==> src/rtl/clause_queue_bank.sv <==
// Per-engine clause FIFOs fed by the broadcast clause bus under arbiter grant.
// Optional macro CQ_BYPASS_EN: first-word fall-through when a queue is empty.
module clause_queue_bank #(
  parameter  int OUTPUT_CNT   = 4,
  parameter  int CLAUSE_WIDTH = 4,
  parameter  int ELEMENT_CNT  = 1024,
  parameter  int DEPTH        = 4,
  localparam int ELEM_BITS    = $clog2(ELEMENT_CNT) + 1,
  localparam int CL_W         = CLAUSE_WIDTH * ELEM_BITS
) (
  input  logic                       clock,
  input  logic                       reset,
  input  logic [CL_W-1:0]            clause_in,
  input  logic [OUTPUT_CNT-1:0]      grant_in,
  output logic [OUTPUT_CNT-1:0]      full_out,
  input  logic [OUTPUT_CNT-1:0]      pop_in,
  output logic [OUTPUT_CNT-1:0]      valid_out,
  output logic [OUTPUT_CNT*CL_W-1:0] clause_out,
  output logic [OUTPUT_CNT-1:0]      err_out
);

  localparam int PTR_W = $clog2(DEPTH);
  localparam int CNT_W = PTR_W + 1;

  for (genvar i = 0; i < OUTPUT_CNT; i++) begin : g_q
    logic [CL_W-1:0]  mem [DEPTH];
    logic [PTR_W-1:0] wr_ptr;
    logic [PTR_W-1:0] rd_ptr;
    logic [CNT_W-1:0] count;
    logic             err_q;
    logic             nonempty;
    logic             byp_take;
    logic             push;
    logic             pop_eff;

    // Head decode: status comes only from the registered count
    assign nonempty    = (count != '0);
    assign full_out[i] = (count == CNT_W'(DEPTH));
    assign err_out[i]  = err_q;

`ifdef CQ_BYPASS_EN
    logic byp_hit;
    assign byp_hit      = ~nonempty & grant_in[i];
    assign valid_out[i] = nonempty | byp_hit;
    assign byp_take     = byp_hit & pop_in[i];
    assign clause_out[i*CL_W +: CL_W] = nonempty ? mem[rd_ptr] :
                                        (byp_hit ? clause_in : '0);
`else
    assign valid_out[i] = nonempty;
    assign byp_take     = 1'b0;
    assign clause_out[i*CL_W +: CL_W] = nonempty ? mem[rd_ptr] : '0;
`endif

    // A clause consumed straight through the bypass is never stored
    assign push    = grant_in[i] & ~full_out[i] & ~byp_take;
    assign pop_eff = pop_in[i] & nonempty;

    // Control state update
    always_ff @(posedge clock) begin
      if (reset) begin
        wr_ptr <= '0;
        rd_ptr <= '0;
        count  <= '0;
        err_q  <= 1'b0;
      end else begin
        if (push)    wr_ptr <= wr_ptr + 1'b1;
        if (pop_eff) rd_ptr <= rd_ptr + 1'b1;
        case ({push, pop_eff})
          2'b10:   count <= count + 1'b1;
          2'b01:   count <= count - 1'b1;
          default: count <= count;
        endcase
        if (grant_in[i] && full_out[i]) err_q <= 1'b1;
      end
    end

    // Storage: contents survive reset; stale writes are invisible once pointers clear
    always_ff @(posedge clock) begin
      if (push) mem[wr_ptr] <= clause_in;
    end
  end

endmodule

==> config.mk <==
export PLATFORM = ihp-sg13g2
export DESIGN_NAME = clause_queue_bank
export DESIGN_NICKNAME = d
export VERILOG_FILES = /design/src/rtl/clause_queue_bank.sv
export SDC_FILE = /design/constraint.sdc
export NUM_CORES = 1
export LEC_CHECK = 0
export BUFFER_PORTS_ARGS = -buffer_cell sg13g2_buf_2
export CORE_UTILIZATION = 29
export CTS_CLUSTER_DIAMETER = 150
export DETAILED_ROUTE_END_ITERATION = 8
export PLACE_DENSITY = 0.55
export SETUP_SLACK_MARGIN = 0.3
export SLEW_MARGIN = 30
export SYNTH_ARGS = -nofsm -noshare
export SYNTH_HDL_FRONTEND = slang
export SYNTH_SLANG_ARGS = --single-unit
==> constraint.sdc <==
create_clock -name clock -period 1.6 [get_ports clock]
set_input_delay 0.48 -clock clock [delete_from_list [all_inputs] [get_ports clock]]
set_output_delay 0.48 -clock clock [all_outputs]
set_load 0.05 [all_outputs]
---- Word level (Yosys, flattened, before mapping) ----
Memories as Yosys holds them, arrays and structs flattened. A register that Yosys moved wholly into a read port is not among the register bits.
Cells that the tools add are included.
cells by class
  muxes and demuxes ....................... 24
  reduce and logical (&&, ||, !) cells .... 12
  bitwise gates (word level) .............. 12
  equal/unequal tests ..................... 12
  add/subtract/negate cells ............... 16
operators with widths
  operator                                                            number
  44-bit two-way mux                                                  4
  3-bit one-hot mux with 2 select lines                               4
  2-bit by 1-bit adder with 2-bit output, second input constant       8
  2-bit two-way mux                                                   8
  3-bit by 1-bit adder with 3-bit output, second input constant       4
  3-bit == test, second input constant                                4
  3-bit nonzero test                                                  4
  3-bit by 1-bit subtractor with 3-bit output, second input constant  4
  1-bit AND                                                           8
  2-bit by 1-bit == test with 1-bit output, second input constant     4
  2-bit == test, second input constant                                4
  1-bit two-way mux                                                   8
  2-bit nonzero test                                                  4
  1-bit logical AND                                                   4
  1-bit inverter                                                      4
storage, ports and cells
  memories kept ........................... 4
  RAM bits ................................ 704
  flip-flop bits (word level) ............. 32
memories
  memory      words  width  read ports  clocked after Yosys merged registers in  write ports  line  RTL
  g_q[0].mem  4      44     1           1                                        1            26    logic [CL_W-1:0] mem [DEPTH];
  g_q[1].mem  4      44     1           1                                        1            26
  g_q[2].mem  4      44     1           1                                        1            26
  g_q[3].mem  4      44     1           1                                        1            26

---- Longest topological paths before layout ----
Gate-level depths: netlist of run 1.
  depth in word-level cells ............... 5
  mapped depth ............................ 8
  gate-level depth less buffers ........... 4

---- Least setup slack after synthesis of run 1 ----
OpenSTA, ideal clock, no wires.
  path kind ............................... reg2out
  start point ............................. reg (tool-made name)
  end point ............................... out clause_out[13]
  stages on the path, launching flop included .. 5
  arrival ................................. 0.990 ns
  required time ........................... 1.120 ns
  buffers on the path ..................... 2
  slack ................................... 0.130 ns
  cells stage by stage .................... dfrbpq_1 buf_2 buf_2 mux4_1 and2_1
RTL lines
  what       line  RTL
  to (decl)  18    output logic [OUTPUT_CNT*CL_W-1:0] clause_out,

---- Final worst setup path of run 1 ----
  start point ............................. reg g_q[2].count[0]
  end point ............................... reg g_q[2].rd_ptr[0]
on the way
  longest elaborated chain between the ends .. 2
RTL lines
  what                    line  RTL
  from (decl)             29    logic [CNT_W-1:0] count;
  from (signal assigned)  69    2'b10: count <= count + 1'b1;
  from (signal assigned)  70    2'b01: count <= count - 1'b1;
  from (signal assigned)  71    default: count <= count;
  3-bit nonzero test      37    assign nonempty = (count != '0);
  1-bit AND               56    assign pop_eff = pop_in[i] & nonempty;
  to (signal assigned)    67    if (pop_eff) rd_ptr <= rd_ptr + 1'b1;
  to (decl)               28    logic [PTR_W-1:0] rd_ptr;
No other way between the ends.
A chain may end at the register's enable or synchronous reset.

==> out/results.txt, run 1 <==
FMAX = 516 MHz
pins over their fanout limit = 1
Tightest Pin Transition = 0.275 ns
Final Hold Vio Count = 0
initial antenna violation count = 2
Synth Flop Type = dfrbpq_1
clock network power share = 26.9%
Hold WC Path Type = flop to flop
total CTS buffers = 111
Placer Congestion = 0.487
failing checks = fanout limit, setup timing
slew margin rel. = 89.1%
sequential area share after synthesis = 57.4%
CP max FO = 3
RSZ-0062 raised after global routing = true
Core Rows = 123
commonest non-fill, non-tap cell in the layout = tiehi
Core ar. = 217000 µm²
Root Driver = buf_16
total power = 0.0595 W
crit-path cells = or3_2 -> buf_8 -> buf_1 -> buf_1 -> buf_1 -> buf_1 -> buf_1 -> buf_1 -> buf_1 -> buf_1 -> buf_1 -> buf_1 -> buf_1 -> buf_1 -> buf_1 -> buf_1 -> buf_1 -> buf_1 -> buf_1 -> buf_2 -> nand2_2 -> xor2_1 -> nor2_1
die height = 503 µm
status = finished, violations left
critical path required time = 1.84 ns
Detailed Place HPWL = 97.9 mm
Synth-to-Final Area Change = 34.4%
CP max stage delay = 0.20 ns
critical setup path kind = flop to flop
most frequent cells in the layout = tiehi (744), dfrbpq_1 (727), mux2_1 (708), buf_8 (294)
n_taps = 0
period utilization = 121%
wire length per cell = 36.1 µm
CP dominant cell by count = buf_1
Cell Int Power = 0.0486 W
detailed-route wire length = 130 mm
hold buffers post-CTS = 0
Post-Syn Instances = 2255
Avg Cell Area, Syn = 28.1 µm²
Worst-Skew Late Latency = 0.36 ns
post-placement setup slack = -0.0534 ns
Synth cell types = 36
clk sink count = 744
DRC = 0
Slew Viols, Final = 0
PD cells = 697 nW/µm²
Final setup violation count = 178
mapped cell area = 63400 µm²
total vias in the final route = 19.7k
Total GRT Usage = 6.56%
NetSw = 0.0109 W
post-route ant nets = 0
CTS tree = done
Worst setup EP type = flop
share of layout cells above drive strength 1 = 24.2%
H-tree depth = 4
slowest CP cell = or3_2
Worst setup SP type = flop
Die W = 503 µm
Clock Path Buffers = 3
IO Pins = 242
Die ar. = 253000 µm²
fin worst setup slack = -0.336 ns
Inst Count DP = 3319
Final min period = 1.94 ns
Top delay family on crit path = buffers and inverters
Comb power frac = 15.8%
register share of total power = 57.2%
Iteration-0 DRC Markers = 618
Sw Ratio = 18.4%
Vias/cell = 5.46
Remaining Overflow, GRT = 0
Arr. time, crit path = 2.17 ns
WP buf/inv = 19
VDD IR max = 0.0162 V
vias in the first global route = 22.2k
nets = 3656
1st-pass router iterations = 4
maximum capacitance violations = 0
first-pass GRT wire length = 185 mm
Final Non-Filler Cells = 3605
I/O Buffers = 241
Initial Util = 29.2%
P_leak = 9110 nW
Seq cells post-synth = 744
Reg clk slew, reported paths = 0.03 ns
synth warn = 1
largest net degree at the start of global routing = 17
clock skew = 0.00960 ns
[Yosys cell counts, types with 4 or more instances]
cell,instances,area share [%]
a21oi_1,20,0.29
a221oi_1,4,0.092
and2_1,179,2.6
and3_1,4,0.080
and4_1,4,0.092
buf_1,124,1.4
buf_16,19,1.4
buf_2,43,0.61
buf_4,18,0.41
buf_8,67,2.5
dfrbpq_1,744,57
inv_1,11,0.094
mux2_1,708,20
mux4_1,176,11
nand2_1,14,0.16
nand3_1,14,0.20
nand3b_1,4,0.080
nor2_1,29,0.33
nor2b_1,4,0.057
nor3_1,4,0.057
nor3_2,5,0.13
nor4_1,8,0.14
nor4_2,6,0.21
o21ai_1,9,0.13
or3_1,6,0.12
xnor2_1,4,0.092
xor2_1,8,0.18
[layer usage]
layer   wire length, µm  GRT usage (%)  share of wire [%]  up-vias
Metal1                -              -                  -    10834
Metal2            68700           15.0                 53     8784
Metal3            61000           11.5                 47       83
Metal4              457        0.00815               0.35        0
Metal5                0              0                  0        -
[metrics by stage]
step / hold slack [ns] / instance area (µm²) / setup TNS (ns) / util [%]
detailed placement: 0.279 / 71900 / -1.37 / 33.1
global placement: 0.274 / 71900 / -2.25 / 33.1
global route: 0.211 / 85300 / -57.23 / 39.3
CTS: 0.172 / 81100 / -44.73 / 37.3
floorplan: 0.260 / 69500 / 0 / -
finish: 0.284 / 85300 / -20.64 / 39.3
[flip-flops by register name, indices dropped and copies added (netlist names), named ones only]
signal / count
g_q.mem: 704
g_q.count: 12
g_q.rd_ptr: 8
g_q.wr_ptr: 8
g_q.err_q: 4
[worst paths after layout]
kind	from	end	slack, ns	cells past startpoint
max	g_q[2].count[0]	g_q[2].rd_ptr[0]	-0.34	23
min	g_q[2].err_q	g_q[2].err_q	0.28	2
max reg2reg	g_q[2].count[0]	g_q[2].rd_ptr[0]	-0.34	23
min reg2reg	g_q[2].err_q	g_q[2].err_q	0.28	2
[repair_timing]
action / 4_1_cts / 5_1_grt
setup endpoints to repair: 490 / 687
hold endpoints to repair: 0 / 0
cloned: 0 / 0
setup buffers: 60 / 110
pin swaps: 66 / 105
gates resized for setup: 451 / 280
[tightest hold or removal path, stage by stage (launching register included)]
cell      delay (ns)
dfrbpq_1        0.17
a21oi_1         0.05
nor2_1          0.03
[final cells by class]
cell class,count,area [µm²]
inverters,15,99.8
multi-input cells,1224,23200
flip-flops and latches,744,36500
repair buffers,762,14900
clock inverters,1,7.26
tie cells,744,5400
fillers,12606,132000
diodes,1,5.44
clock buffers,114,5170
[power by group through the flow]
stage | Combinational (W) | Clock, W | Sequential, W
4_1_cts | 0.00897 | 0.0163 | 0.0341
3_5_place_dp | 0.00801 | 0 | 0.0343
3_3_place_gp | 0.00796 | 0 | 0.0342
2_1_floorplan | 0.00647 | 0 | 0.0335
5_1_grt | 0.0102 | 0.0169 | 0.0345
6_report | 0.00943 | 0.0160 | 0.0340
[logic make-up (layout without fill, tap and decap cells)]
kind of cell	Yosys count	after routing	share of synthesized area (%)
mux	884	884	30.8
other cells	1	745	0.0114
xor+xnor	12	12	0.275
buf+inv	286	892	6.45
flops	744	744	57.4
simple gates	292	292	4.42
compound gates	36	36	0.575
Note: power is estimated with default switching activity, not from simulation.
==> run 2, diff against run 1 <==
CORE_ASPECT_RATIO = 1.1   (was default)
==> run 2 against run 1 <==
Compared with the run above: the flow still finishes with violations (fanout limit, setup timing); clock skew up 0.0021 ns; non-clock buffer count fell by 35; sequential share of layout area is 0.20 points higher; critical path depth decreased by 16; flip-flop and latch count unchanged; global-route usage about the same; critical path type is now flop to primary output; largest cell class unchanged.
==> out/results.txt, run 2 (synthesized netlist as in run 1, its figures left out) <==
status = finished, violations left
failing checks = fanout limit, setup timing
first-pass GRT wire length = 185 mm
n_taps = 0
Cell Int Power = 0.0487 W
detailed-route wire length = 129 mm
Sw Ratio = 18.4%
commonest non-fill, non-tap cell in the layout = tiehi
Final setup violation count = 177
clock skew = 0.0117 ns
Slew Viols, Final = 0
register share of total power = 57.1%
Iteration-0 DRC Markers = 564
CTS tree = done
Worst setup EP type = primary output
Placer Congestion = 0.503
pins over their fanout limit = 1
Remaining Overflow, GRT = 0
Reg clk slew, reported paths = 0.03 ns
Tightest Pin Transition = 0.274 ns
vias in the first global route = 22.3k
Core ar. = 217000 µm²
Worst setup SP type = flop
critical path required time = 1.12 ns
Vias/cell = 5.55
clk sink count = 744
nets = 3621
Comb power frac = 16.0%
Top reg by flops = g_q.mem
Synth-to-Final Area Change = 33.8%
number of flip-flops in the largest register = 704
Final min period = 1.83 ns
P_leak = 9130 nW
Cell Area, Placed = 71800 µm²
I/O Buffers = 241
Core Rows = 129
total vias in the final route = 19.8k
RSZ-0062 raised after global routing = true
Total GRT Usage = 6.56%
Root Driver = buf_16
Die W = 481 µm
post-route ant nets = 0
DRC = 0
Hold WC Path Type = flop to flop
Detailed Place HPWL = 97.4 mm
total CTS buffers = 111
Worst-Skew Late Latency = 0.36 ns
share of layout cells above drive strength 1 = 24.5%
post-layout util = 39.1%
wire length per cell = 36.2 µm
CP max FO = 3
period utilization = 115%
initial antenna violation count = 1
fin worst setup slack = -0.233 ns
FMAX = 545 MHz
clock network power share = 26.9%
NetSw = 0.0110 W
largest registers = g_q.mem x704, g_q.count x12
Arr. time, crit path = 1.35 ns
IO Pins = 242
1st-pass router iterations = 4
Initial Util = 29.2%
critical setup path kind = flop to primary output
post-route cell area = 84900 µm²
die height = 526 µm
largest net degree at the start of global routing = 17
most frequent cells in the layout = tiehi (744), dfrbpq_1 (727), mux2_1 (708), buf_8 (297), buf_16 (218)
Final Hold Vio Count = 0
PD cells = 703 nW/µm²
slew margin rel. = 89.1%
Die ar. = 253000 µm²
maximum capacitance violations = 0
VDD IR max = 0.0155 V
H-tree depth = 4
Clock Path Buffers = 3
antenna cells = 0
run 2: critical path: stages (launching register included):
cell and delay (ns):
dfrbpq_2 0.21, buf_16 0.09, buf_16 0.08, buf_16 0.07
buf_8 0.07, mux4_1 0.19, and2_2 0.17, buf_8 0.12
run 2: layout make-up:
cell class,count,area (µm²)
clock buffer,115,5190
inverter,15,99.8
timing repair buffer,727,14500
tie,744,5400
multi-input combinational,1224,23200
fill,12612,132000
sequential,744,36500
run 2: final timing paths:
check | from | end | slack [ns] | cells past startpoint
hold reg to reg | g_q[1].err_q | g_q[1].err_q | 0.28 | 2
hold / removal | g_q[1].err_q | g_q[1].err_q | 0.28 | 2
setup / recovery | flop | clause_out[44] | -0.23 | 7
setup reg to reg | g_q[0].count[1] | g_q[0].mem[1][34] | 0.28 | 9
run 2: routing by layer:
layer	wire, µm	GRT usage, %	up-vias
Metal4	725	0	0
Metal5	0	0	-
Metal2	66300	14.8	8970
Metal1	-	-	10767
Metal3	62200	11.6	80
run 2: power groups by stage:
stage / clock network, W / logic (W) / registers (W)
2_1_floorplan: 0 / 0.00647 / 0.0335
3_3_place_gp: 0 / 0.00794 / 0.0342
3_5_place_dp: 0 / 0.00799 / 0.0343
4_1_cts: 0.0163 / 0.00926 / 0.0341
5_1_grt: 0.0170 / 0.0102 / 0.0345
6_report: 0.0161 / 0.00953 / 0.0341
run 2: stage by stage:
step	power [W]	setup TNS, ns	cells	hold WS, ns	setup WS [ns]
final	0.0596	-23.19	3569	0.282	-0.233
after global routing	0.0617	-53.91	3569	0.205	-0.388
after CTS	0.0597	-45.58	3499	0.218	-0.336
after detailed placement	0.0423	0	3326	0.280	0.0103
after global placement	0.0422	-0.0400	3326	0.274	-0.0147
after floorplan	0.0400	0	2998	0.260	0.262
run 2: repair_timing:
action,4_1_cts,5_1_grt
cloned,0,0
gates resized for setup,557,186
hold buffers,0,0
pin swaps,111,42
setup buffers,58,70
endpoints found under the setup margin,654,628
==> run 3, diff against run 2 <==
PLACE_DENSITY = default   (was 0.55)
==> run 3 against run 2 <==
Compared with the run above: the flow still finishes with violations (fanout limit, setup timing); total power barely moved; utilization fell by 0.25 points; critical path depth did not move; sequential share of layout area rose by 0.27 points; global-route usage barely moved; routed wire length fell by 0.50%; clock skew rose by 0.0046 ns; flip-flop and latch count did not move; die area did not move; largest cell class unchanged; largest power group unchanged.
==> out/results.txt, run 3 (synthesized netlist as in run 1, its figures left out) <==
number of flip-flops in the largest register = 704
fin worst setup slack = -0.219 ns
r2r worst-path depth = 12
wire length per cell = 36.4 µm
Worst Setup EP = clause_out[88]
post-layout util = 38.8%
I/O Buffers = 241
IO Pins = 242
maximum capacitance violations = 0
pins over their fanout limit = 1
first-pass GRT wire length = 185 mm
vias in the first global route = 22.2k
clk sink count = 744
largest registers = g_q.mem x704, g_q.count x12
Core Rows = 129
DRC = 0
DRT Metal2 WL = 67.4 mm
reg-to-reg startpoint = g_q[0].count[1]
CTS tree = done
PD cells = 707 nW/µm²
Die W = 481 µm
Metal3 WL = 60.4 mm
P_leak = 9170 nW
share of layout cells above drive strength 1 = 24.2%
Remaining Overflow, GRT = 0
commonest non-fill, non-tap cell in the layout = tiehi
Arr. time, crit path = 1.34 ns
H-tree depth = 4
Worst setup EP type = primary output
initial antenna violation count = 3
total power = 0.0596 W
total vias in the final route = 19.7k
nets = 3590
antenna cells = 0
Synth-to-Final Area Change = 32.9%
Total GRT Usage = 6.53%
Clock Path Buffers = 3
VDD IR max = 0.0126 V
slew margin rel. = 87.4%
Core ar. = 217000 µm²
area of the multi-input gates = 23200 µm²
CP max FO = 6
post-route ant nets = 0
1st-pass router iterations = 4
most frequent cells in the layout = tiehi (744), dfrbpq_1 (730), mux2_1 (708), buf_8 (304), buf_16 (206)
clock skew = 0.0163 ns
worst r2r dst = g_q[0].mem[2][37]
detailed-route wire length = 129 mm
period utilization = 114%
critical setup path kind = flop to primary output
total CTS buffers = 112
Final min period = 1.82 ns
Initial Util = 29.2%
die height = 526 µm
Final setup violation count = 176
Die ar. = 253000 µm²
Slew Viols, Final = 0
failing checks = fanout limit, setup timing
Hold WC Path Type = flop to flop
Reg clk slew, reported paths = 0.03 ns
Worst-Skew Late Latency = 0.36 ns
Placer Congestion = 0.496
critical path required time = 1.12 ns
status = finished, violations left
Top reg by flops = g_q.mem
Detailed Place HPWL = 98.3 mm
n_taps = 0
Vias/cell = 5.57
Worst setup SP type = flop
Metal4 Wirelength = 805 µm
Tightest Pin Transition = 0.315 ns
FF/Latch Area = 36500 µm²
Iteration-0 DRC Markers = 677
largest net degree at the start of global routing = 17
R2R Setup Slk = 0.16 ns
fillers = 12.5k
Final Hold Vio Count = 0
RSZ-0062 raised after global routing = true
FMAX = 550 MHz
Root Driver = buf_16
==> run 3: stage by stage <==
stage                     cell area (µm²)  instances  hold slack [ns]  setup WS (ns)  TNS, ns
final                               84300       3539            0.276         -0.219   -20.91
after global routing                84300       3539            0.196         -0.431   -59.80
after CTS                           82000       3485            0.200         -0.411   -47.16
after detailed placement            72000       3316            0.276         -0.162    -6.03
after global placement              72000       3316            0.274         -0.150    -5.06
after floorplan                     69500       2998            0.260          0.262        0
==> run 3: repair_timing <==
action                     in CTS  in global routing
gates resized for setup       531                160
pin swaps                      69                 71
setup buffers                  52                 54
hold buffers                    0                  0
setup endpoints to repair     656                790
==> run 3: final cells by class <==
class | instances | share of cell area (%)
Multi-Input combinational cell | 1224 | 27.5
Clock inverter | 2 | 0.0194
Sequential cell | 744 | 43.2
Tie cell | 744 | 6.40
Clock buffer | 115 | 6.18
Inverter | 15 | 0.118
Timing Repair Buffer | 695 | 16.5
==> run 3: report_power, final <==
group | switching, W | internal, W
logic | 0.00347 | 0.00600
registers | 0.00185 | 0.0322
clock network | 0.00562 | 0.0104
==> run 3: how the worst min path moves through the flow <==
stage / to / depth (start not counted) / start
final: g_q[0].err_q / 2 / g_q[0].err_q
after global routing: g_q[3].mem[3][39] / 2 / clause_in[39]
after CTS: g_q[3].mem[3][39] / 2 / clause_in[39]
after detailed placement: g_q[0].err_q / 2 / g_q[0].err_q
after global placement: g_q[0].err_q / 2 / g_q[0].err_q
after floorplan: g_q[0].err_q / 2 / g_q[0].err_q
==> run 3: critical path, cell delays in order (launching register included) <==
cell	delay [ns]
dfrbpq_2	0.20
buf_2	0.09
buf_8	0.10
buf_2	0.09
buf_8	0.07
mux4_1	0.23
and2_1	0.10
buf_8	0.10
==> run 3: routing by layer <==
metal,GRT usage (%),up-vias,share of wire (%)
Metal4,0,2,0.63
Metal2,15.1,8909,52
Metal1,-,10715,-
Metal3,11.3,101,47
Metal5,0,-,0.016
